This design was run with modified .lib files in place of the original ASAP7 PDK's. Gate delays, capacitances and power were changed (see the excerpt below), so these are not the results of the original ASAP7. The PDK's .lef, .gds and wire RC files are unchanged.

File: config.mk
export PLATFORM = asap7
export DESIGN_NAME = timer_bank
export DESIGN_NICKNAME = d
export VERILOG_FILES = /design/src/rtl/timer_pkg.sv /design/src/rtl/timer_bank_ch.sv /design/src/rtl/timer_bank.sv
export SDC_FILE = /design/constraint.sdc
export NUM_CORES = 1
export LEC_CHECK = 0
export BUFFER_PORTS_ARGS = -buffer_cell BUFx4_ASAP7_75t_R
export CORE_UTILIZATION = 30
export CORNER = TC
export CTS_CLUSTER_DIAMETER = 5
export DETAILED_ROUTE_END_ITERATION = 7
export MAX_ROUTING_LAYER = M5
export PLACE_DENSITY = 0.62
export SYNTH_ARGS = -nofsm -noshare
export SYNTH_HDL_FRONTEND = slang
export SYNTH_SLANG_ARGS = --single-unit
export TC_NLDM_LIB_FILES = /design/modified/asap7sc7p5t_AO_RVT_TT_nldm_211120.lib /design/modified/asap7sc7p5t_INVBUF_RVT_TT_nldm_220122.lib /design/modified/asap7sc7p5t_OA_RVT_TT_nldm_211120.lib /design/modified/asap7sc7p5t_SIMPLE_RVT_TT_nldm_211120.lib /design/modified/asap7sc7p5t_SEQ_RVT_TT_nldm_220123.lib
File: constraint.sdc
# times in ps, capacitances in fF
create_clock -name i_clk -period 180 [get_ports i_clk]
set_input_delay 36 -clock i_clk [delete_from_list [all_inputs] [get_ports i_clk]]
set_output_delay 36 -clock i_clk [all_outputs]
set_load 10 [all_outputs]
File: src/rtl/timer_pkg.sv
// Shared types for the multi-channel down-counter timer bank.
package timer_pkg;

    typedef enum logic {
        TIMER_ONESHOT  = 1'b0,
        TIMER_PERIODIC = 1'b1
    } timer_mode_e;

    typedef enum logic {
        TIMER_IDLE = 1'b0,
        TIMER_RUN  = 1'b1
    } timer_state_e;

endpackage

File: src/rtl/timer_bank_ch.sv
// One timer channel: IDLE/RUN FSM, down-counter, reload value and registered done pulse.
module timer_ch
    import timer_pkg::*;
#(
    parameter int CNT_WIDTH = 8
) (
    input  logic                 clk,
    input  logic                 rst,
    input  logic                 load,
    input  logic [CNT_WIDTH-1:0] load_cnt,
    input  logic                 load_mode,
    input  logic                 stop,
    output logic                 busy,
    output logic                 done,
    output logic [CNT_WIDTH-1:0] cnt
);

    timer_state_e          state, state_nxt;
    timer_mode_e           mode_q, mode_nxt;
    logic [CNT_WIDTH-1:0]  cnt_q, cnt_nxt;
    logic [CNT_WIDTH-1:0]  reload_q, reload_nxt;
    logic                  done_q, done_nxt;

    always_ff @(posedge clk) begin
        if (rst) begin
            state    <= TIMER_IDLE;
            mode_q   <= TIMER_ONESHOT;
            cnt_q    <= '0;
            reload_q <= '0;
            done_q   <= 1'b0;
        end else begin
            state    <= state_nxt;
            mode_q   <= mode_nxt;
            cnt_q    <= cnt_nxt;
            reload_q <= reload_nxt;
            done_q   <= done_nxt;
        end
    end

    // Load beats stop beats terminal; both load and stop swallow a pending expiry.
    always_comb begin
        state_nxt  = state;
        mode_nxt   = mode_q;
        cnt_nxt    = cnt_q;
        reload_nxt = reload_q;
        done_nxt   = 1'b0;
        if (load) begin
            state_nxt  = TIMER_RUN;
            cnt_nxt    = load_cnt;
            reload_nxt = load_cnt;
            mode_nxt   = timer_mode_e'(load_mode);
        end else if (state == TIMER_RUN) begin
            if (stop) begin
                state_nxt = TIMER_IDLE;
                cnt_nxt   = '0;
            end else if (cnt_q <= CNT_WIDTH'(1)) begin
                done_nxt = 1'b1;
                if (mode_q == TIMER_PERIODIC) begin
                    cnt_nxt = reload_q;
                end else begin
                    cnt_nxt   = '0;
                    state_nxt = TIMER_IDLE;
                end
            end else begin
                cnt_nxt = cnt_q - CNT_WIDTH'(1);
            end
        end
    end

    assign busy = (state == TIMER_RUN);
    assign done = done_q;
    assign cnt  = cnt_q;

endmodule

File: src/rtl/timer_bank.sv
// NUM_CH independent programmable down-counters behind one shared config port.
module timer_bank
    import timer_pkg::*;
#(
    parameter int CNT_WIDTH = 8,
    parameter int NUM_CH    = 4,
    parameter int CH_IDX_W  = (NUM_CH > 1) ? $clog2(NUM_CH) : 1
) (
    input  logic                             i_clk,
    input  logic                             i_rst_sync,
    input  logic                             i_cfg_update,
    input  logic [CH_IDX_W-1:0]              i_cfg_ch,
    input  logic [CNT_WIDTH-1:0]             i_cfg_cnt,
    input  logic                             i_cfg_mode,
    input  logic [NUM_CH-1:0]                i_stop,
    output logic [NUM_CH-1:0]                o_busy,
    output logic [NUM_CH-1:0]                o_done,
    output logic                             o_any_done,
    output logic [NUM_CH-1:0][CNT_WIDTH-1:0] o_cnt,
    output logic                             o_cfg_err
);

    localparam logic [CH_IDX_W:0] NUM_CH_W = (CH_IDX_W + 1)'(NUM_CH);

    logic              cfg_valid;
    logic [NUM_CH-1:0] load;

    // Extra index bit lets non-power-of-two banks reject the unused codes.
    always_comb begin
        cfg_valid = i_cfg_update && ({1'b0, i_cfg_ch} < NUM_CH_W) && (i_cfg_cnt != '0);
        for (int k = 0; k < NUM_CH; k++) begin
            load[k] = cfg_valid && (i_cfg_ch == CH_IDX_W'(k));
        end
    end

    always_ff @(posedge i_clk) begin
        if (i_rst_sync) o_cfg_err <= 1'b0;
        else            o_cfg_err <= i_cfg_update && !cfg_valid;
    end

    for (genvar k = 0; k < NUM_CH; k++) begin : g_ch
        timer_ch #(
            .CNT_WIDTH (CNT_WIDTH)
        ) u_ch (
            .clk       (i_clk),
            .rst       (i_rst_sync),
            .load      (load[k]),
            .load_cnt  (i_cfg_cnt),
            .load_mode (i_cfg_mode),
            .stop      (i_stop[k]),
            .busy      (o_busy[k]),
            .done      (o_done[k]),
            .cnt       (o_cnt[k])
        );
    end

    assign o_any_done = |o_done;

endmodule

File: asap7_excerpts/config.mk
# Some lines of asap7/config.mk
# The design's config.mk overrides what is set with ?=.
export DONT_USE_CELLS          = *x1p*_ASAP7* *xp*_ASAP7*
export DONT_USE_CELLS          += SDF* ICG*
export IO_PLACER_H             ?= M4
export IO_PLACER_V             ?= M5
export PLACE_DENSITY ?= 0.60
export MIN_ROUTING_LAYER       ?= M2
export MIN_CLK_ROUTING_LAYER   ?= M4
export MAX_ROUTING_LAYER       ?= M7
File: asap7_excerpts/tech.lef
# Some lines of asap7/lef/asap7_tech_1x_201209.lef
LAYER M1
  TYPE ROUTING ;
  DIRECTION VERTICAL ;
  PITCH 0.036 ;
  WIDTH 0.018 ;
END M1
LAYER M2
  TYPE ROUTING ;
  DIRECTION HORIZONTAL ;
  WIDTH 0.018 ;
  PITCH 0.045 0.036 ;
END M2
LAYER M3
  TYPE ROUTING ;
  DIRECTION VERTICAL ;
  PITCH 0.036 ;
  WIDTH 0.018 ;
END M3
LAYER M4
  TYPE ROUTING ;
  DIRECTION HORIZONTAL ;
  PITCH 0.048 ;
  WIDTH 0.024 ;
END M4
LAYER M5
  TYPE ROUTING ;
  DIRECTION VERTICAL ;
  PITCH 0.048 ;
  WIDTH 0.024 ;
END M5
LAYER M6
  TYPE ROUTING ;
  DIRECTION HORIZONTAL ;
  PITCH 0.064 ;
  WIDTH 0.032 ;
END M6
LAYER M7
  TYPE ROUTING ;
  DIRECTION VERTICAL ;
  PITCH 0.064 ;
  WIDTH 0.032 ;
  TYPE ROUTING ;
  DIRECTION VERTICAL ;
END M7
# Some lines of asap7/lef/asap7sc7p5t_28_R_1x_220121a.lef
SITE asap7sc7p5t
  CLASS CORE ;
  SIZE 0.054 BY 0.270 ;
END asap7sc7p5t
File: asap7_excerpts/setRC.tcl
# Some lines of asap7/setRC.tcl
# kohm/um and fF/um, for estimates until the routed wires are extracted.
set_layer_rc -layer M2 -resistance 4.62311E-02 -capacitance 1.84542E-01
set_layer_rc -layer M3 -resistance 3.63251E-02 -capacitance 1.53955E-01
set_layer_rc -layer M4 -resistance 2.03083E-02 -capacitance 1.89434E-01
set_layer_rc -layer M5 -resistance 1.93005E-02 -capacitance 1.71593E-01
set_layer_rc -layer M6 -resistance 1.18619E-02 -capacitance 1.76146E-01
set_layer_rc -layer M7 -resistance 1.25311E-02 -capacitance 1.47030E-01
set_wire_rc -signal -resistance 3.23151E-02 -capacitance 1.73323E-01
set_wire_rc -clock -resistance 5.13971E-02 -capacitance 1.44549E-01
File: asap7_excerpts/modified/cells.lib
/* modified .lib: these are not the original PDK's values */
/* Excerpt of the modified library that the flow read. Cells: for some kinds of gate, the type with
   the most total area after synthesis of the first run. Some cells of the worst setup path after
   layout of the first run are included. Delay tables are given for some arcs of that path, cut to
   the rows and columns near its slews and loads. Where several tables fit an arc's edges, the
   slowest sets its delay; tables that set no delay on this path are left out. The other tables are
   samples, cut to their first index points. Units and nominal conditions, the same in each file,
   are given once. Everything else is left out. */
/* /design/modified/asap7sc7p5t_AO_RVT_TT_nldm_211120.lib (modified) */
library (asap7sc7p5t_AO_RVT_TT_nldm_211120) {
  delay_model : table_lookup;
  capacitive_load_unit (1,ff);
  leakage_power_unit : "1pW";
  time_unit : "1ps";
  voltage_unit : "1V";
  nom_voltage : 0.7;
  lu_table_template (delay_template_7x7_x1) {
    variable_1 : input_net_transition;
    variable_2 : total_output_net_capacitance;
  }
  power_lut_template (power_template_7x7_x1) {
    variable_1 : input_transition_time;
    variable_2 : total_output_net_capacitance;
  }
  cell (AO21x1_ASAP7_75t_R) {
    area : 0.08748;
    leakage_power () {
      value : 167.44;
    }
    pin (Y) {
      direction : output;
      function : "(A1 * A2) + (B)";
      timing () {
        related_pin : "A2";
        timing_sense : positive_unate;
        timing_type : combinational;
        cell_fall (delay_template_7x7_x1) {
          index_1 ("5, 10, 20");
          index_2 ("0.72, 1.44");
          values ( \
            "16.4424, 19.0667", \
            "17.6792, 20.3067", \
            "20.3046, 22.9248" \
          );
        }
      }
      internal_power () {
        related_pin : "B";
        when : "(!A1 * !A2)";
        rise_power (power_template_7x7_x1) {
          index_1 ("5, 10, 20");
          index_2 ("0.72, 1.44, 2.88");
          values ( \
            "0.105115, 0.109331, 0.112783", \
            "0.100788, 0.104766, 0.108345", \
            "0.0965494, 0.0999021, 0.104418" \
          );
        }
      }
    }
    pin (A1) {
      direction : input;
      capacitance : 0.505983;
      rise_capacitance : 0.505983;
      fall_capacitance : 0.498206;
    }
    pin (A2) {
      direction : input;
      capacitance : 0.518718;
      rise_capacitance : 0.518718;
      fall_capacitance : 0.518345;
    }
    pin (B) {
      direction : input;
      capacitance : 0.519371;
      rise_capacitance : 0.513704;
      fall_capacitance : 0.519371;
    }
  }
  cell (AO221x1_ASAP7_75t_R) {
    area : 0.1458;
    pin (Y) {
      direction : output;
      function : "(A1 * A2) + (B1 * B2) + (C)";
      timing () {
        related_pin : "B2";
        timing_sense : positive_unate;
        timing_type : combinational;
        when : "(A1 * !A2 * B1 * !C)";
        cell_fall (delay_template_7x7_x1) {
          index_1 ("5, 10");
          index_2 ("0.72, 1.44");
          values ( \
            "23.9089, 27.0433", \
            "24.9928, 28.121" \
          );
        }
      }
    }
    pin (A1) {
      direction : input;
      capacitance : 0.429438;
      rise_capacitance : 0.423078;
      fall_capacitance : 0.429438;
    }
    pin (A2) {
      direction : input;
      capacitance : 0.398221;
      rise_capacitance : 0.396207;
      fall_capacitance : 0.398221;
    }
    pin (B1) {
      direction : input;
      capacitance : 0.471231;
      rise_capacitance : 0.471057;
      fall_capacitance : 0.471231;
    }
    pin (B2) {
      direction : input;
      capacitance : 0.441308;
      rise_capacitance : 0.441308;
      fall_capacitance : 0.436259;
    }
    pin (C) {
      direction : input;
      capacitance : 0.438309;
      rise_capacitance : 0.432479;
      fall_capacitance : 0.438309;
    }
  }
}
/* /design/modified/asap7sc7p5t_INVBUF_RVT_TT_nldm_220122.lib (modified) */
library (asap7sc7p5t_INVBUF_RVT_TT_nldm_211120) {
  lu_table_template (delay_template_7x7_x1) {
    variable_1 : input_net_transition;
    variable_2 : total_output_net_capacitance;
  }
  cell (BUFx2_ASAP7_75t_R) {
    area : 0.0729;
    leakage_power () {
      value : 160.983;
    }
    pin (Y) {
      direction : output;
      function : "A";
    }
    pin (A) {
      direction : input;
      capacitance : 0.427423;
      rise_capacitance : 0.427423;
      fall_capacitance : 0.427384;
    }
  }
  cell (BUFx6f_ASAP7_75t_R) {
    area : 0.1458;
    pin (Y) {
      direction : output;
      function : "A";
      timing () {
        related_pin : "A";
        timing_sense : positive_unate;
        timing_type : combinational;
        cell_rise (delay_template_7x7_x1) {
          index_1 ("10, 20");
          index_2 ("2.88, 5.76");
          values ( \
            "13.4643, 15.4458", \
            "16.1749, 18.1484" \
          );
        }
      }
    }
    pin (A) {
      direction : input;
      capacitance : 0.962296;
      rise_capacitance : 0.961352;
      fall_capacitance : 0.962296;
    }
  }
  cell (INVx1_ASAP7_75t_R) {
    area : 0.04374;
    leakage_power () {
      value : 98.2249;
    }
    pin (Y) {
      direction : output;
      function : "!A";
      timing () {
        related_pin : "A";
        timing_sense : negative_unate;
        timing_type : combinational;
        cell_rise (delay_template_7x7_x1) {
          index_1 ("5, 10, 20");
          index_2 ("0.72, 1.44");
          values ( \
            "6.49272, 9.25077", \
            "8.1774, 10.9189", \
            "10.8976, 14.3525" \
          );
        }
      }
    }
    pin (A) {
      direction : input;
      capacitance : 0.452547;
      rise_capacitance : 0.452547;
      fall_capacitance : 0.452342;
    }
  }
}
/* /design/modified/asap7sc7p5t_OA_RVT_TT_nldm_211120.lib (modified) */
library (asap7sc7p5t_OA_RVT_TT_nldm_211120) {
  lu_table_template (delay_template_7x7_x1) {
    variable_1 : input_net_transition;
    variable_2 : total_output_net_capacitance;
  }
  power_lut_template (power_template_7x7_x1) {
    variable_1 : input_transition_time;
    variable_2 : total_output_net_capacitance;
  }
  cell (OA211x2_ASAP7_75t_R) {
    area : 0.11664;
    leakage_power () {
      value : 213.902;
    }
    pin (Y) {
      direction : output;
      function : "(A1 * B * C) + (A2 * B * C)";
      timing () {
        related_pin : "B";
        timing_sense : positive_unate;
        timing_type : combinational;
        when : "(A1 * A2 * C)";
        cell_fall (delay_template_7x7_x1) {
          index_1 ("5, 10");
          index_2 ("1.44, 2.88");
          values ( \
            "20.0013, 22.2865", \
            "20.9962, 23.3005" \
          );
        }
      }
      internal_power () {
        related_pin : "C";
        when : "(!A1 * A2 * B)";
        rise_power (power_template_7x7_x1) {
          index_1 ("5, 10");
          index_2 ("1.44, 2.88, 5.76");
          values ( \
            "0.20617, 0.212942, 0.221594", \
            "0.20401, 0.210935, 0.220182" \
          );
        }
      }
    }
    pin (A1) {
      direction : input;
      capacitance : 0.458806;
      rise_capacitance : 0.454136;
      fall_capacitance : 0.458806;
    }
    pin (A2) {
      direction : input;
      capacitance : 0.485894;
      rise_capacitance : 0.485652;
      fall_capacitance : 0.485894;
    }
    pin (B) {
      direction : input;
      capacitance : 0.370183;
      rise_capacitance : 0.370183;
      fall_capacitance : 0.364296;
    }
    pin (C) {
      direction : input;
      capacitance : 0.380187;
      rise_capacitance : 0.380187;
      fall_capacitance : 0.372105;
    }
  }
}
/* /design/modified/asap7sc7p5t_SIMPLE_RVT_TT_nldm_211120.lib (modified) */
library (asap7sc7p5t_SIMPLE_RVT_TT_nldm_211120) {
  lu_table_template (delay_template_7x7_x1) {
    variable_1 : input_net_transition;
    variable_2 : total_output_net_capacitance;
  }
  cell (AND3x1_ASAP7_75t_R) {
    area : 0.08748;
    leakage_power () {
      value : 149.125;
    }
    pin (Y) {
      direction : output;
      function : "(A * B * C)";
    }
    pin (A) {
      direction : input;
      capacitance : 0.55437;
      rise_capacitance : 0.553756;
      fall_capacitance : 0.55437;
    }
    pin (B) {
      direction : input;
      capacitance : 0.519834;
      rise_capacitance : 0.519834;
      fall_capacitance : 0.508635;
    }
    pin (C) {
      direction : input;
      capacitance : 0.519153;
      rise_capacitance : 0.519153;
      fall_capacitance : 0.50692;
    }
  }
  cell (AND5x1_ASAP7_75t_R) {
    area : 0.11664;
    pin (Y) {
      direction : output;
      function : "(A * B * C * D * E)";
      timing () {
        related_pin : "E";
        timing_sense : positive_unate;
        timing_type : combinational;
        cell_rise (delay_template_7x7_x1) {
          index_1 ("5, 10");
          index_2 ("5.76, 11.52");
          values ( \
            "43.0533, 59.7738", \
            "43.748, 60.4633" \
          );
        }
      }
    }
    pin (A) {
      direction : input;
      capacitance : 0.484527;
      rise_capacitance : 0.48273;
      fall_capacitance : 0.484527;
    }
    pin (B) {
      direction : input;
      capacitance : 0.439602;
      rise_capacitance : 0.439602;
      fall_capacitance : 0.429561;
    }
    pin (C) {
      direction : input;
      capacitance : 0.43873;
      rise_capacitance : 0.43873;
      fall_capacitance : 0.427593;
    }
    pin (D) {
      direction : input;
      capacitance : 0.440083;
      rise_capacitance : 0.440083;
      fall_capacitance : 0.427951;
    }
    pin (E) {
      direction : input;
      capacitance : 0.474723;
      rise_capacitance : 0.474723;
      fall_capacitance : 0.461648;
    }
  }
  cell (NAND2x1_ASAP7_75t_R) {
    area : 0.08748;
    leakage_power () {
      value : 112.22;
    }
    pin (Y) {
      direction : output;
      function : "(!A) + (!B)";
      timing () {
        related_pin : "A";
        timing_sense : negative_unate;
        timing_type : combinational;
        cell_rise (delay_template_7x7_x1) {
          index_1 ("5, 10");
          index_2 ("0.72, 1.44");
          values ( \
            "6.53757, 8.40502", \
            "7.61827, 9.54702" \
          );
        }
      }
    }
    pin (A) {
      direction : input;
      capacitance : 1.0694;
      rise_capacitance : 1.0694;
      fall_capacitance : 1.03029;
    }
    pin (B) {
      direction : input;
      capacitance : 1.06956;
      rise_capacitance : 1.06795;
      fall_capacitance : 1.06956;
    }
  }
  cell (NOR2x1_ASAP7_75t_R) {
    area : 0.08748;
    leakage_power () {
      value : 139.507;
    }
    pin (Y) {
      direction : output;
      function : "(!A * !B)";
      timing () {
        related_pin : "A";
        timing_sense : negative_unate;
        timing_type : combinational;
        cell_rise (delay_template_7x7_x1) {
          index_1 ("5, 10");
          index_2 ("0.72, 1.44, 2.88");
          values ( \
            "7.97669, 10.388, 15.1384", \
            "9.26898, 11.6994, 16.4744" \
          );
        }
      }
    }
    pin (A) {
      direction : input;
      capacitance : 0.801088;
      rise_capacitance : 0.770994;
      fall_capacitance : 0.801088;
    }
    pin (B) {
      direction : input;
      capacitance : 0.813744;
      rise_capacitance : 0.813744;
      fall_capacitance : 0.811768;
    }
  }
  cell (OR2x2_ASAP7_75t_R) {
    area : 0.08748;
    leakage_power () {
      value : 150.186;
    }
    pin (Y) {
      direction : output;
      function : "(A) + (B)";
      timing () {
        related_pin : "A";
        timing_sense : positive_unate;
        timing_type : combinational;
        cell_rise (delay_template_7x7_x1) {
          index_1 ("5, 10, 20");
          index_2 ("1.44, 2.88");
          values ( \
            "10.2796, 12.154", \
            "11.2597, 13.143", \
            "13.1306, 14.9895" \
          );
        }
      }
    }
    pin (A) {
      direction : input;
      capacitance : 0.435777;
      rise_capacitance : 0.426094;
      fall_capacitance : 0.435777;
    }
    pin (B) {
      direction : input;
      capacitance : 0.447857;
      rise_capacitance : 0.447857;
      fall_capacitance : 0.446821;
    }
  }
  cell (XNOR2x2_ASAP7_75t_R) {
    area : 0.16038;
    leakage_power () {
      value : 406.844;
    }
    pin (Y) {
      direction : output;
      function : "(A * B) + (!A * !B)";
      timing () {
        related_pin : "B";
        timing_sense : negative_unate;
        timing_type : combinational;
        when : "!A";
        cell_fall (delay_template_7x7_x1) {
          index_1 ("20, 40, 80");
          index_2 ("1.44, 2.88");
          values ( \
            "34.7968, 38.1135", \
            "38.3672, 41.6796", \
            "43.4899, 46.7784" \
          );
        }
      }
    }
    pin (A) {
      direction : input;
      capacitance : 0.748944;
      rise_capacitance : 0.745663;
      fall_capacitance : 0.748944;
    }
    pin (B) {
      direction : input;
      capacitance : 0.724068;
      rise_capacitance : 0.724068;
      fall_capacitance : 0.643543;
    }
  }
}
/* /design/modified/asap7sc7p5t_SEQ_RVT_TT_nldm_220123.lib (modified) */
library (asap7sc7p5t_SEQ_RVT_TT_nldm_220123) {
  lu_table_template (delay_template_7x7) {
    variable_1 : input_net_transition;
    variable_2 : total_output_net_capacitance;
  }
  power_lut_template (passive_power_template_7x1) {
    variable_1 : input_transition_time;
  }
  cell (DFFHQNx1_ASAP7_75t_R) {
    area : 0.2916;
    leakage_power () {
      value : 229.737;
    }
    pin (QN) {
      direction : output;
      function : "IQN";
      timing () {
        related_pin : "CLK";
        timing_sense : non_unate;
        timing_type : rising_edge;
        cell_rise (delay_template_7x7) {
          index_1 ("10, 20, 40");
          index_2 ("1.44, 2.88");
          values ( \
            "32.6287, 37.471", \
            "34.6171, 39.4588", \
            "37.913, 42.7581" \
          );
        }
      }
    }
    pin (CLK) {
      direction : input;
      capacitance : 0.408273;
      rise_capacitance : 0.408042;
      fall_capacitance : 0.408273;
      internal_power () {
        when : "(!D * !QN)";
        fall_power (passive_power_template_7x1) {
          index_1 ("5, 10");
          values ( \
            "0.803372, 0.798567" \
          );
        }
      }
    }
    pin (D) {
      direction : input;
      capacitance : 0.480587;
      rise_capacitance : 0.480587;
      fall_capacitance : 0.477907;
    }
    ff (IQN,IQNN) {
      clocked_on : "CLK";
      next_state : "!D";
    }
  }
}
Results with the modified .lib:
# Yosys cells after proc, flatten, opt, wreduce, memory -nomap -nowiden
# Cells that the tools add are included.
# Widths: inputs -> output; s select.
# word_totals
regBits	77
inputBits	18
output_inout_bits	42
word_cells	98
# op_classes
addsub	4
n_lt_le_gt_ge	4
n_eq_ne	3
n_mux	44
n_bitwise	4
n_reduce_logical	18
# ops
operator	n
$mux 8	20
$le 8x1->1 const B	4
$sub 8x1->8 const B	4
$mux 1	24
$reduce_or 4->1	5
$reduce_bool 2->1	4
$reduce_bool 8->1	1
$logic_and 1x1->1	6
$eq 2x2->1 const B	2
$not 1->1	4
$eq 2x1->1 const B	1
$logic_not 2->1	1
$logic_not 1->1	1

# Logic depth before layout (Yosys ltp)
# Gate-level depths: netlist of the first run.
# logic_depth
ltp_word	5
depth_mapped	8
depth_no_buf	5

# Cells and area by module
# From an unflattened synthesis of the first run, not the netlist that was laid out.
# unflattened
hier_cells	561
hier_area_um2	69.751
# by_module_without_submodules
mod	n_inst	cells_each	area_each_um2	seq_area_each_um2
timer_ch (g_ch[0].u_ch ...)	3	140	17.190	5.540
timer_ch (g_ch[3].u_ch)	1	128	16.621	5.540
timer_bank	1	13	1.560	0.292

# Worst setup path before layout of the first run
# Ideal clock, no wire load.
# synth_path
path_kind	reg-to-reg
from	register g_ch[3].u_ch.cnt_q[5]
to	register g_ch[3].u_ch.cnt_q[5]
setup_time_ps	2.9
t_arrival_ps	193.1
required_ps	177.1
setup_slack_ps	-16.0
stages_incl_launch_ff	8
n_path_buf	2
synth_period_minus_slack_ps	196.0
path_cell_list	DFFHQNx1 BUFx3 INVx1 AOI22x1 AO22x1 AO221x1 OA211x2 BUFx3
# synth_between
elab_chain_cells	5
elab_cells_between_ends	6
classes_between	1 x add/sub; 1 x order compare; 4 x mux
# synth_rtl
item	line	text
start: declaration	timer_bank_ch.sv:20	logic [CNT_WIDTH-1:0] cnt_q, cnt_nxt;
start signal: assignment	timer_bank_ch.sv:34	cnt_q <= cnt_nxt;
$sub 8x1->8 or $le 8x1->1 (tied branches)	timer_bank_ch.sv:65, timer_bank_ch.sv:56	
$mux 8 (*)	timer_bank_ch.sv:56	end else if (cnt_q <= CNT_WIDTH'(1)) begin
$mux 8 (*)	timer_bank_ch.sv:53	if (stop) begin
$mux 8 (*)	timer_bank_ch.sv:52	end else if (state == TIMER_RUN) begin
$mux 8 (*)	timer_bank_ch.sv:47	if (load) begin
# Every way passes the cells marked *; elsewhere a longest branch is shown, timed or not. The select of a mux whose other input is x is not followed.
# A chain may end at the register's enable or synchronous reset.

# Worst setup path in the final report of the first run
# layout_path
from	register g_ch[2].u_ch.cnt_q[4]
to	register g_ch[2].u_ch.cnt_q[5]
# layout_between
elab_chain_cells	5
elab_cells_between_ends	6
classes_between	1 x add/sub; 1 x order compare; 4 x mux
# layout_rtl
item	line
start: declaration	timer_bank_ch.sv:20
start signal: assignment	timer_bank_ch.sv:34
$sub 8x1->8 or $le 8x1->1 (tied branches)	timer_bank_ch.sv:65, timer_bank_ch.sv:56
$mux 8 (*)	timer_bank_ch.sv:56
$mux 8 (*)	timer_bank_ch.sv:53
$mux 8 (*)	timer_bank_ch.sv:52
$mux 8 (*)	timer_bank_ch.sv:47
# Marks and branches as above.

# Cells and area after synthesis of the first run, for the excerpt's cell types
# synth_cell_usage
lib_cell	n	area_um2
DFFHQNx1	77	22.453
OA211x2	36	4.199
AO21x1	47	4.112
BUFx2	55	4.010
INVx1	68	2.974
AO221x1	20	2.916
AND3x1	24	2.100
XNOR2x2	12	1.925
NOR2x1	19	1.662
NAND2x1	15	1.312
BUFx6f	8	1.166
OR2x2	13	1.137
AND5x1	3	0.350
types not in the excerpt (16)	138	14.755
all cells	535	65.071

# Slew, load and delay along the final worst setup path of the first run
# Extracted parasitics: loads include the wires, and delays are computed at the effective capacitance, not at the whole load.
# layout_path_start
path_kind	reg-to-reg
launch_clock_arrival_ps	48.8
# layout_path_arcs
lib_cell	pins	edge_in_out	input_wire_delay_ps	in_slew_ps	load_fF	cell_delay_ps
DFFHQNx1	CLK to QN	rise to rise	0.0	16.8	1.96	35.6
BUFx6f	A to Y	rise to rise	0.2	18.1	2.39	15.3
AND5x1	E to Y	rise to rise	0.3	6.7	2.16	32.8
XNOR2x2	B to Y	rise to fall	0.1	20.3	0.67	33.1
AO21x1	A2 to Y	fall to fall	0.1	8.4	0.51	16.5
AO221x1	B2 to Y	fall to fall	0.0	7.7	0.45	23.3
OA211x2	B to Y	fall to fall	0.0	9.2	0.53	19.4
# layout_capture
t_arrival_ps	225.6
required_ps	228.1
setup_slack_ps	2.5

Results with the modified .lib:
==> run summary, run 1 <==
Num CTS Buffers: 9
Simple-gate area share of the yosys netlist: 16.67%
Routability congestion estimate from global placement: 0.6282
Compound-Gate Fraction of Synth Area: 31.77%
Ys async rst share: 0%
Vias in the first global route: 4603
Worst slew margin: 81.24%
Final Hold Vio Count: 0
Setup TNS: 0 ps
P_sw: 376.5 uW
Synth Net Count: 553
Peak VDD IR: 4189 uV
Main synth FF type: DFFHQNx1
Post-synth cell types: 29
Worst-margin pin slew: 60.04 ps
DR WL/cell: 2.192 um
Post-synthesis xor/xnor area fraction: 2.958%
Startpoint Class: flop
Final HPWL DP: 1121 um
Share of layout cells above drive strength 1: 41.25%
Post-synthesis adder-cell area fraction: 0%
CTS tree: built
M3 usage: 13.48%
Placed cells: 675
Number of top-level pins: 60
Area of the core: 214.2 um2
Switch share: 24.09%
# DRC: 0
Fin crit period: 177.5 ps
FMAX: 5633 MHz
Die width: 16.73 um
Worst Hold Depth: 2
Die span in y: 16.73 um
First-pass GRT wire length: 2393 um
Final WL: 1539 um
Required time of the critical path: 228 ps
Clk pwr share: 21.6%
Area added between synthesis and finish: 16.36%
Hold_buf cts: 0
Yosys warns: 1
Reg2reg end: g_ch[2].u_ch.cnt[5]
RSZ-0062 raised after global routing: true
Busiest grt layer: M2
Clock-pin slew on the worst setup and hold paths: 18 ps
Post-route clock period utilization: 98.63%
Pin count of the biggest net entering global routing: 46
Final Instance Count excl. Fillers: 702
Combinational Power Share: 28.3%
# H-tree levels: 3
Area of the multi-input gates: 33.55 um2
Std-Cell Rows: 54
Register area share after synthesis: 34.51%
Most frequent cells in the layout: DFFHQNx1 (76), INVx1 (61), BUFx4 (55), BUFx3 (51), AO21x1 (47)
Type of the most critical hold path: in -> reg
Worst reg2reg startpoint: g_ch[2].u_ch.cnt[4]
Reg2reg setup slack: 2 ps
Routed Antenna Nets: 0
Layout Nets: 608
Yosys reg bits: 77
CTS root buf: BUFx4
Initial core utilization: 30.39%
Run status: complete, no violations
Mapped cell area: 65.07 um2
Die area: 279.8 um2
Most common cell after layout, fill and taps aside: DFFHQNx1
Via density per instance: 7.097
Crit path kind: reg -> reg
# fillers: 1034
Cells after Synth: 535
M4 Track Usage GR: 1.801%
Tot Pwr: 1563 uW
Syn_area_per_cell: 0.1216 um2
M2 track demand over resource: 14.90%
Power density over the cells: 20650 mW/mm2
Largest family of logic cells by synthesized area: compound AO/OA/AOI/OAI gates
Final Skew: 2.841 ps
Grt ovf: 0
Reg2Reg Depth: 6
Slew Viols, Final: 0
Sink Count: 77
# setup viols final: 0
IO Port Bufs: 59
GRT Resource Usage Total: 8.675%
Via Count: 4982
Int Pwr: 1187 uW
MaxCap Viol Count: 0
N_diodes: 0
Critical hold path startpoint: i_rst_sync
Critical path arrival: 226 ps
Static Leakage: 0.09150 uW
First DRT Iteration DRCs: 134
Clk buf depth: 2
Nature of the critical path endpoint: flop
Crit Path Max Fanout: 3
Flop pwr share: 50.1%
1st-pass router iterations: 4
Final Util: 35.36%
Hold EP: g_ch[0].u_ch.busy
Seq. cell area: 22.47 um2
Worst skew pair latency: 50 ps
Hold_ws: 13.75 ps
## area by class of cell
cell class	count	share of cell area [%]
inverter	68	4.063
clock buffer	14	1.868
tap	108	4.159
clock inverter	1	0.09628
multi-input combinational	316	44.31
sequential	77	29.67
timing repair buffer	118	15.83
## what timing repair did
action / in CTS / in global routing
resized for setup: 8 / 17
setup endpoints to repair: 10 / 18
setup buffers: 5 / 7
## power groups by stage
stage                     logic [uW]  clock network (uW)  registers [uW]
after CTS                        434                 341             783
after detailed placement         427                   0             808
after floorplan                  358                   0             802
after global placement           425                   0             808
after global routing             458                 354             783
final                            443                 338             782
## per-stage QoR
stage	area [um2]	setup slack [ps]
2_1_floorplan	65.65	-2.374
3_3_place_gp	72.68	-4.043
3_5_place_dp	72.68	-4.122
4_1_cts	74.78	0.3721
5_1_grt	75.71	-0.5542
6_report	75.71	2.466
## sequential cells by signal, indices dropped and copies added, names as in the netlist
register            flops
g_ch.u_ch.busy          4
g_ch.u_ch.cnt          32
g_ch.u_ch.reload_q     32
g_ch.u_ch.done          4
g_ch.u_ch.mode_q        4
o_cfg_err               1
## critical path: stages (launching register included)
cell      delay [ps]
DFFHQNx1          36
BUFx6f            15
AND5x1            33
XNOR2x2           33
AO21x1            17
AO221x1           23
OA211x2           19
## routing by layer
layer | vias to the layer above | routed length, um
M3 | 350 | 751
M6 | 0 | 0
M1 | 1950 | -
M7 | - | 0
M2 | 2634 | 593
M4 | 48 | 143
M5 | 0 | 50
## synthesized netlist by cell type, drive strengths merged (12+ instances only)
cell / instances / area share (%)
NOR2: 19 / 2.6
AND4: 20 / 3.1
OA21: 37 / 5.8
AOI21: 29 / 5.2
NAND2: 15 / 2.0
DFFHQN: 77 / 35
OA211: 36 / 6.5
BUF: 74 / 9.5
AND3: 26 / 3.5
AO21: 47 / 6.3
OR2: 13 / 1.7
XNOR2: 12 / 3.0
INV: 68 / 4.6
AO221: 20 / 4.5
## kinds of logic (layout without fill, tap and decap cells)
family | count (synthesis) | in the layout
DFF | 77 | 77
and+or+nand+nor | 118 | 118
buffers and inverters | 142 | 201
xor gates and xnor gates | 12 | 12
AOI/OAI and AO/OA | 186 | 186
## worst max path at each step
stage | to | slack, ps | cells past startpoint | start
after CTS | o_cnt[0] | 0.4 | 3 | g_ch[0].u_ch.cnt[0]
after detailed placement | g_ch[2].u_ch.cnt[4] | -4 | 6 | i_cfg_cnt[7]
after global placement | g_ch[2].u_ch.cnt[1] | -4 | 6 | i_cfg_cnt[3]
after global routing | g_ch[2].u_ch.cnt[5] | -0.6 | 6 | g_ch[2].u_ch.cnt[4]
final | g_ch[2].u_ch.cnt[5] | 2 | 6 | g_ch[2].u_ch.cnt[4]
after floorplan | g_ch[1].u_ch.cnt[5] | -2 | 8 | i_cfg_cnt[1]
Note: power is estimated with default switching activity, not from simulation.
==> inputs of run 2 (changes only) <==
ABC_AREA = 1   (was default)
PLACE_DENSITY = 0.6   (was 0.62)
SKIP_CTS_REPAIR_TIMING = 1   (was default)
clock period = 220 ps   (was 180 ps; I/O delays follow)
Results with the modified .lib:
==> run summary, run 2 <==
Combinational Power Share: 27.2%
Required time of the critical path: 176 ps
RSZ-0062 raised after global routing: false
Final Hold Vio Count: 0
Final instance area: 84.00 um2
Vias in the first global route: 4855
Most frequent cells in the layout: OAI21x1 (113), INVx1 (104), DFFHQNx1 (77), NOR2x1 (74), BUFx4 (68)
Ys async rst share: 0%
Run status: complete, no violations
Peak VDD IR: 4067 uV
Power density over the cells: 14880 mW/mm2
Area share of the largest cell type after synthesis: 29.76%
Largest cells by area after synthesis: DFFHQNx1 (30%), OAI21x1 (17%), NOR2x1 (8.6%)
Hold EP: o_cfg_err
IO Port Bufs: 59
Worst skew pair latency: 50 ps
Setup TNS: 0 ps
MaxCap Viol Count: 0
Final HPWL DP: 1250 um
Critical path arrival: 153 ps
Post-route clock period utilization: 89.38%
Pin count of the biggest net entering global routing: 29
# fillers: 1227
First-pass GRT wire length: 2498 um
Die width: 17.86 um
Type of the most critical hold path: in -> reg
Cells after Synth: 673
Post-synth cell types: 29
1st-pass router iterations: 4
FMAX: 5086 MHz
Area of the multi-input gates: 43.14 um2
Crit Path Max Fanout: 5
Yosys reg bits: 77
M4 WL post-DR: 115 um
Clock-pin slew on the worst setup and hold paths: 19 ps
Clk pwr share: 22.6%
Setup crit start: g_ch[2].u_ch.cnt[4]
Yosys warns: 1
First DRT Iteration DRCs: 81
# setup viols final: 0
Die span in y: 17.86 um
Int Pwr: 907.1 uW
Clk buf depth: 2
Std-Cell Rows: 58
Most common cell after layout, fill and taps aside: OAI21x1
Seq. cell area: 22.45 um2
M2 wire length: 722 um
CTS root buf: BUFx4
Switch share: 27.40%
N_diodes: 0
Num CTS Buffers: 9
Via density per instance: 6.189
Mapped cell area: 75.44 um2
Main synth FF type: DFFHQNx1
Syn_area_per_cell: 0.1121 um2
Nature of the critical path endpoint: output port
Area of the core: 247.8 um2
Grt ovf: 0
GRT Resource Usage Total: 8.015%
Cell taking the most area after synthesis: DFFHQNx1
Worst Hold Depth: 2
Synth Net Count: 691
Routed Antenna Nets: 0
Number of top-level pins: 60
Worst slew margin: 79.77%
Cell types with the highest counts after synthesis: OAI21x1 (113), INVx1 (105), DFFHQNx1 (77)
Area post-placement: 82.42 um2
Die area: 318.9 um2
P_sw: 342.4 uW
Reg2reg end: g_ch[2].u_ch.cnt[1]
Sink Count: 77
Reg2Reg Depth: 9
Register area share after synthesis: 29.76%
Worst-margin pin slew: 64.75 ps
Crit path kind: reg -> out
Final Skew: 2.643 ps
Via Count: 5143
DR WL/cell: 1.903 um
CTS tree: built
Worst reg2reg startpoint: g_ch[2].u_ch.cnt[5]
Initial core utilization: 30.45%
Critical hold path startpoint: i_cfg_update
Layout Nets: 728
Share of layout cells above drive strength 1: 28.67%
# H-tree levels: 3
Reg2reg setup slack: 53 ps
Static Leakage: 0.1025 uW
Slew Viols, Final: 0
Routability congestion estimate from global placement: 0.6152
Routed M3 length: 711 um
Count leader, synth: OAI21x1
Final WL: 1581 um
Flop pwr share: 50.2%
# DRC: 0
Startpoint Class: flop
Area added between synthesis and finish: 11.35%
Fin crit period: 196.6 ps
## run 2: cell count changes after synthesis, moves of 19 or more
cell	previous run	this run
AND3x1	24	5
AO21x1	47	23
AO221x1	20	0
AOI21x1	29	6
BUFx2	55	30
INVx1	68	105
INVx2	0	26
NAND2x1	15	49
NOR2x1	19	74
OA211x2	36	1
OAI21x1	9	113
OR3x1	10	35
## run 2: how the worst max path moves through the flow
stage,endpoint,slack (ps),cells after the start
2_1_floorplan,g_ch[0].u_ch.cnt[7],51,7
3_3_place_gp,g_ch[3].u_ch.cnt[4],30,10
3_5_place_dp,g_ch[3].u_ch.cnt[4],29,10
4_1_cts,o_cnt[20],21,2
5_1_grt,o_cnt[20],16,2
6_report,o_cnt[20],23,2
## run 2: cell families after synthesis
family	synth area share [%]
buffers and inverters	13.05
DFF	29.76
xor gates and xnor gates	2.551
and+or+nand+nor	28.64
AOI/OAI and AO/OA	26.00
## run 2: per-stage QoR
| stage | hold slack (ps) | utilization (%) | power, uW | std cells | setup WS [ps] |
|---|---|---|---|---|---|
| floorplan | 39.40 | - | 945.5 | 673 | 50.87 |
| global placement | 40.99 | 33.26 | 991.1 | 815 | 30.37 |
| detailed placement | 41.33 | 33.26 | 991.6 | 815 | 28.71 |
| CTS | 13.41 | 33.90 | 1257 | 831 | 20.84 |
| global route | 11.66 | 33.90 | 1283 | 831 | 16.09 |
| finish | 15.21 | 33.90 | 1250 | 831 | 23.37 |
## run 2: cell type report
type                    instances  share of cell area [%]
clock inverters                 5                  0.6075
well taps                     116                   4.027
repair buffers                 69                   8.419
multi-input cells             419                   51.36
inverters                     134                   7.585
flip-flops and latches         77                   26.73
clock buffers                  11                   1.267
## run 2: power by group through the flow
stage / clock, uW / sequential, uW / combinational, uW
2_1_floorplan: 0 / 641 / 305
4_1_cts: 287 / 628 / 342
3_3_place_gp: 0 / 650 / 341
3_5_place_dp: 0 / 650 / 342
6_report: 282 / 627 / 340
5_1_grt: 299 / 628 / 356
## run 2: worst max-delay path: stages (launching register included)
cell and delay [ps]:
DFFHQNx1 39, INVx1 26, BUFx4 36
## run 2: routing by layer
metal / part of all wire (%) / global-route usage, %
M2: 46 / 15.72
M3: 45 / 11.27
M4: 7.3 / 1.899
M5: 2.0 / 1.271
M6: 0 / -
M7: 0 / -
==> inputs of run 3 (changes only) <==
CTS_BUF_LIST = BUFx8_ASAP7_75t_R   (was default)
RECOVER_POWER = 25   (was default)
Results with the modified .lib:
==> run summary, run 3 (synthesis gave the netlist of run 2 again) <==
Run status: complete, no violations
Flop pwr share: 47.4%
Setup crit start: g_ch[2].u_ch.cnt[5]
Final HPWL DP: 1250 um
Clk buf depth: 2
Crit path kind: reg -> reg
Most common cell after layout, fill and taps aside: OAI21x1
Power density over the cells: 15910 mW/mm2
Most frequent cells in the layout: OAI21x1 (113), INVx1 (109), DFFHQNx1 (77), NOR2x1 (76), BUFx4 (58)
Pin count of the biggest net entering global routing: 29
Final WL: 1582 um
# H-tree levels: 3
First DRT Iteration DRCs: 83
Area of the core: 247.8 um2
Number of top-level pins: 60
Nature of the critical path endpoint: flop
M4 WL post-DR: 111 um
Via Count: 5169
Setup TNS: 0 ps
Fin crit period: 193.5 ps
N_diodes: 0
Slew Viols, Final: 0
CTS tree: built
Die span in y: 17.86 um
P_sw: 345.0 uW
Via density per instance: 6.220
CTS root buf: BUFx8
Reg2reg end: g_ch[2].u_ch.cnt[1]
Clk pwr share: 27.5%
Worst skew pair latency: 43 ps
Switch share: 25.80%
Routed Antenna Nets: 0
Worst slew margin: 70.27%
Worst reg2reg startpoint: g_ch[2].u_ch.cnt[5]
Sink Count: 77
M2 wire length: 723 um
GRT Resource Usage Total: 8.049%
Vias in the first global route: 4837
Final Hold Vio Count: 0
Routability congestion estimate from global placement: 0.6152
Die area: 318.9 um2
Final Skew: 2.211 ps
RSZ-0062 raised after global routing: false
# DRC: 0
Crit Path Max Fanout: 15
Num CTS Buffers: 9
Critical path arrival: 234 ps
Peak VDD IR: 4476 uV
Worst-margin pin slew: 95.14 ps
Area added between synthesis and finish: 11.42%
Int Pwr: 991.9 uW
Initial core utilization: 30.45%
1st-pass router iterations: 3
Die width: 17.86 um
Combinational Power Share: 25.1%
# setup viols final: 0
Share of layout cells above drive strength 1: 27.55%
Required time of the critical path: 261 ps
Reg2Reg Depth: 9
Routed M3 length: 716 um
Post-route clock period utilization: 87.96%
Static Leakage: 0.1024 uW
IO Port Bufs: 59
Reg2reg setup slack: 26 ps
Layout Nets: 728
Final Util: 33.92%
CP endpoint: g_ch[2].u_ch.cnt[1]
First-pass GRT wire length: 2502 um
Startpoint Class: flop
FMAX: 5168 MHz
Hold_ws: 23.90 ps
Type of the most critical hold path: in -> reg
Grt ovf: 0
Std-Cell Rows: 58
MaxCap Viol Count: 0
Clock-pin slew on the worst setup and hold paths: 13 ps
DR WL/cell: 1.904 um
## run 3: changes by cell type in the layout (fill, tap and decap cells not counted), moves of 3 or more
cell and change:
BUFx6f -3, BUFx8 +9, BUFx2 +4, BUFx4 -10, INVx1 +5
## run 3: final cells by class
cell class / count / area, um2
Sequential cell: 77 / 22.45
Clock buffer: 9 / 1.575
Fill cell: 1228 / 163.7
Inverter: 134 / 6.284
Multi-Input combinational cell: 419 / 42.97
Tap cell: 116 / 3.383
Timing Repair Buffer: 69 / 6.794
Clock inverter: 7 / 0.5978
## run 3: worst min path at each step
stage	start	end	slack [ps]	cells past startpoint
5_1_grt	i_cfg_update	o_cfg_err	22	2
3_3_place_gp	g_ch[3].u_ch.cnt[6]	g_ch[3].u_ch.cnt[6]	41	3
4_1_cts	i_cfg_update	o_cfg_err	23	2
2_1_floorplan	g_ch[3].u_ch.cnt[6]	g_ch[3].u_ch.cnt[6]	39	3
3_5_place_dp	g_ch[3].u_ch.cnt[6]	g_ch[3].u_ch.cnt[6]	41	3
6_report	i_cfg_update	o_cfg_err	24	2
## run 3: through the flow
stage / area, um2 / power [uW] / instances / worst slack [ps]
finish: 84.05 / 1337 / 831 / 26.50
global route: 84.05 / 1373 / 831 / 18.79
CTS: 84.59 / 1351 / 831 / 30.17
detailed placement: 82.42 / 991.6 / 815 / 28.71
global placement: 82.42 / 991.1 / 815 / 30.37
floorplan: 75.44 / 945.5 / 673 / 50.87
## run 3: power by group through the flow
stage | registers, uW | clock network, uW | logic [uW]
after floorplan | 641 | 0 | 305
after global placement | 650 | 0 | 341
after detailed placement | 650 | 0 | 342
after CTS | 634 | 375 | 342
after global routing | 634 | 388 | 350
final | 634 | 368 | 335
## run 3: critical path: stages (launching register included)
cell and delay, ps:
DFFHQNx1 42, NAND2x1 17, NOR2x2 13, NAND2x1 42, INVx1 31, NAND2x1 10
OA21x2 12, NOR2x1 7, OAI21x1 7, INVx1 7
## run 3: layer usage
metal | up-vias | global-route usage [%] | part of all wire, %
M1 | 2176 | - | -
M2 | 2756 | 15.82 | 46
M3 | 202 | 11.24 | 45
M4 | 35 | 1.899 | 7.0
M5 | 0 | 1.347 | 2.0
M6 | 0 | - | 0
M7 | - | - | 0
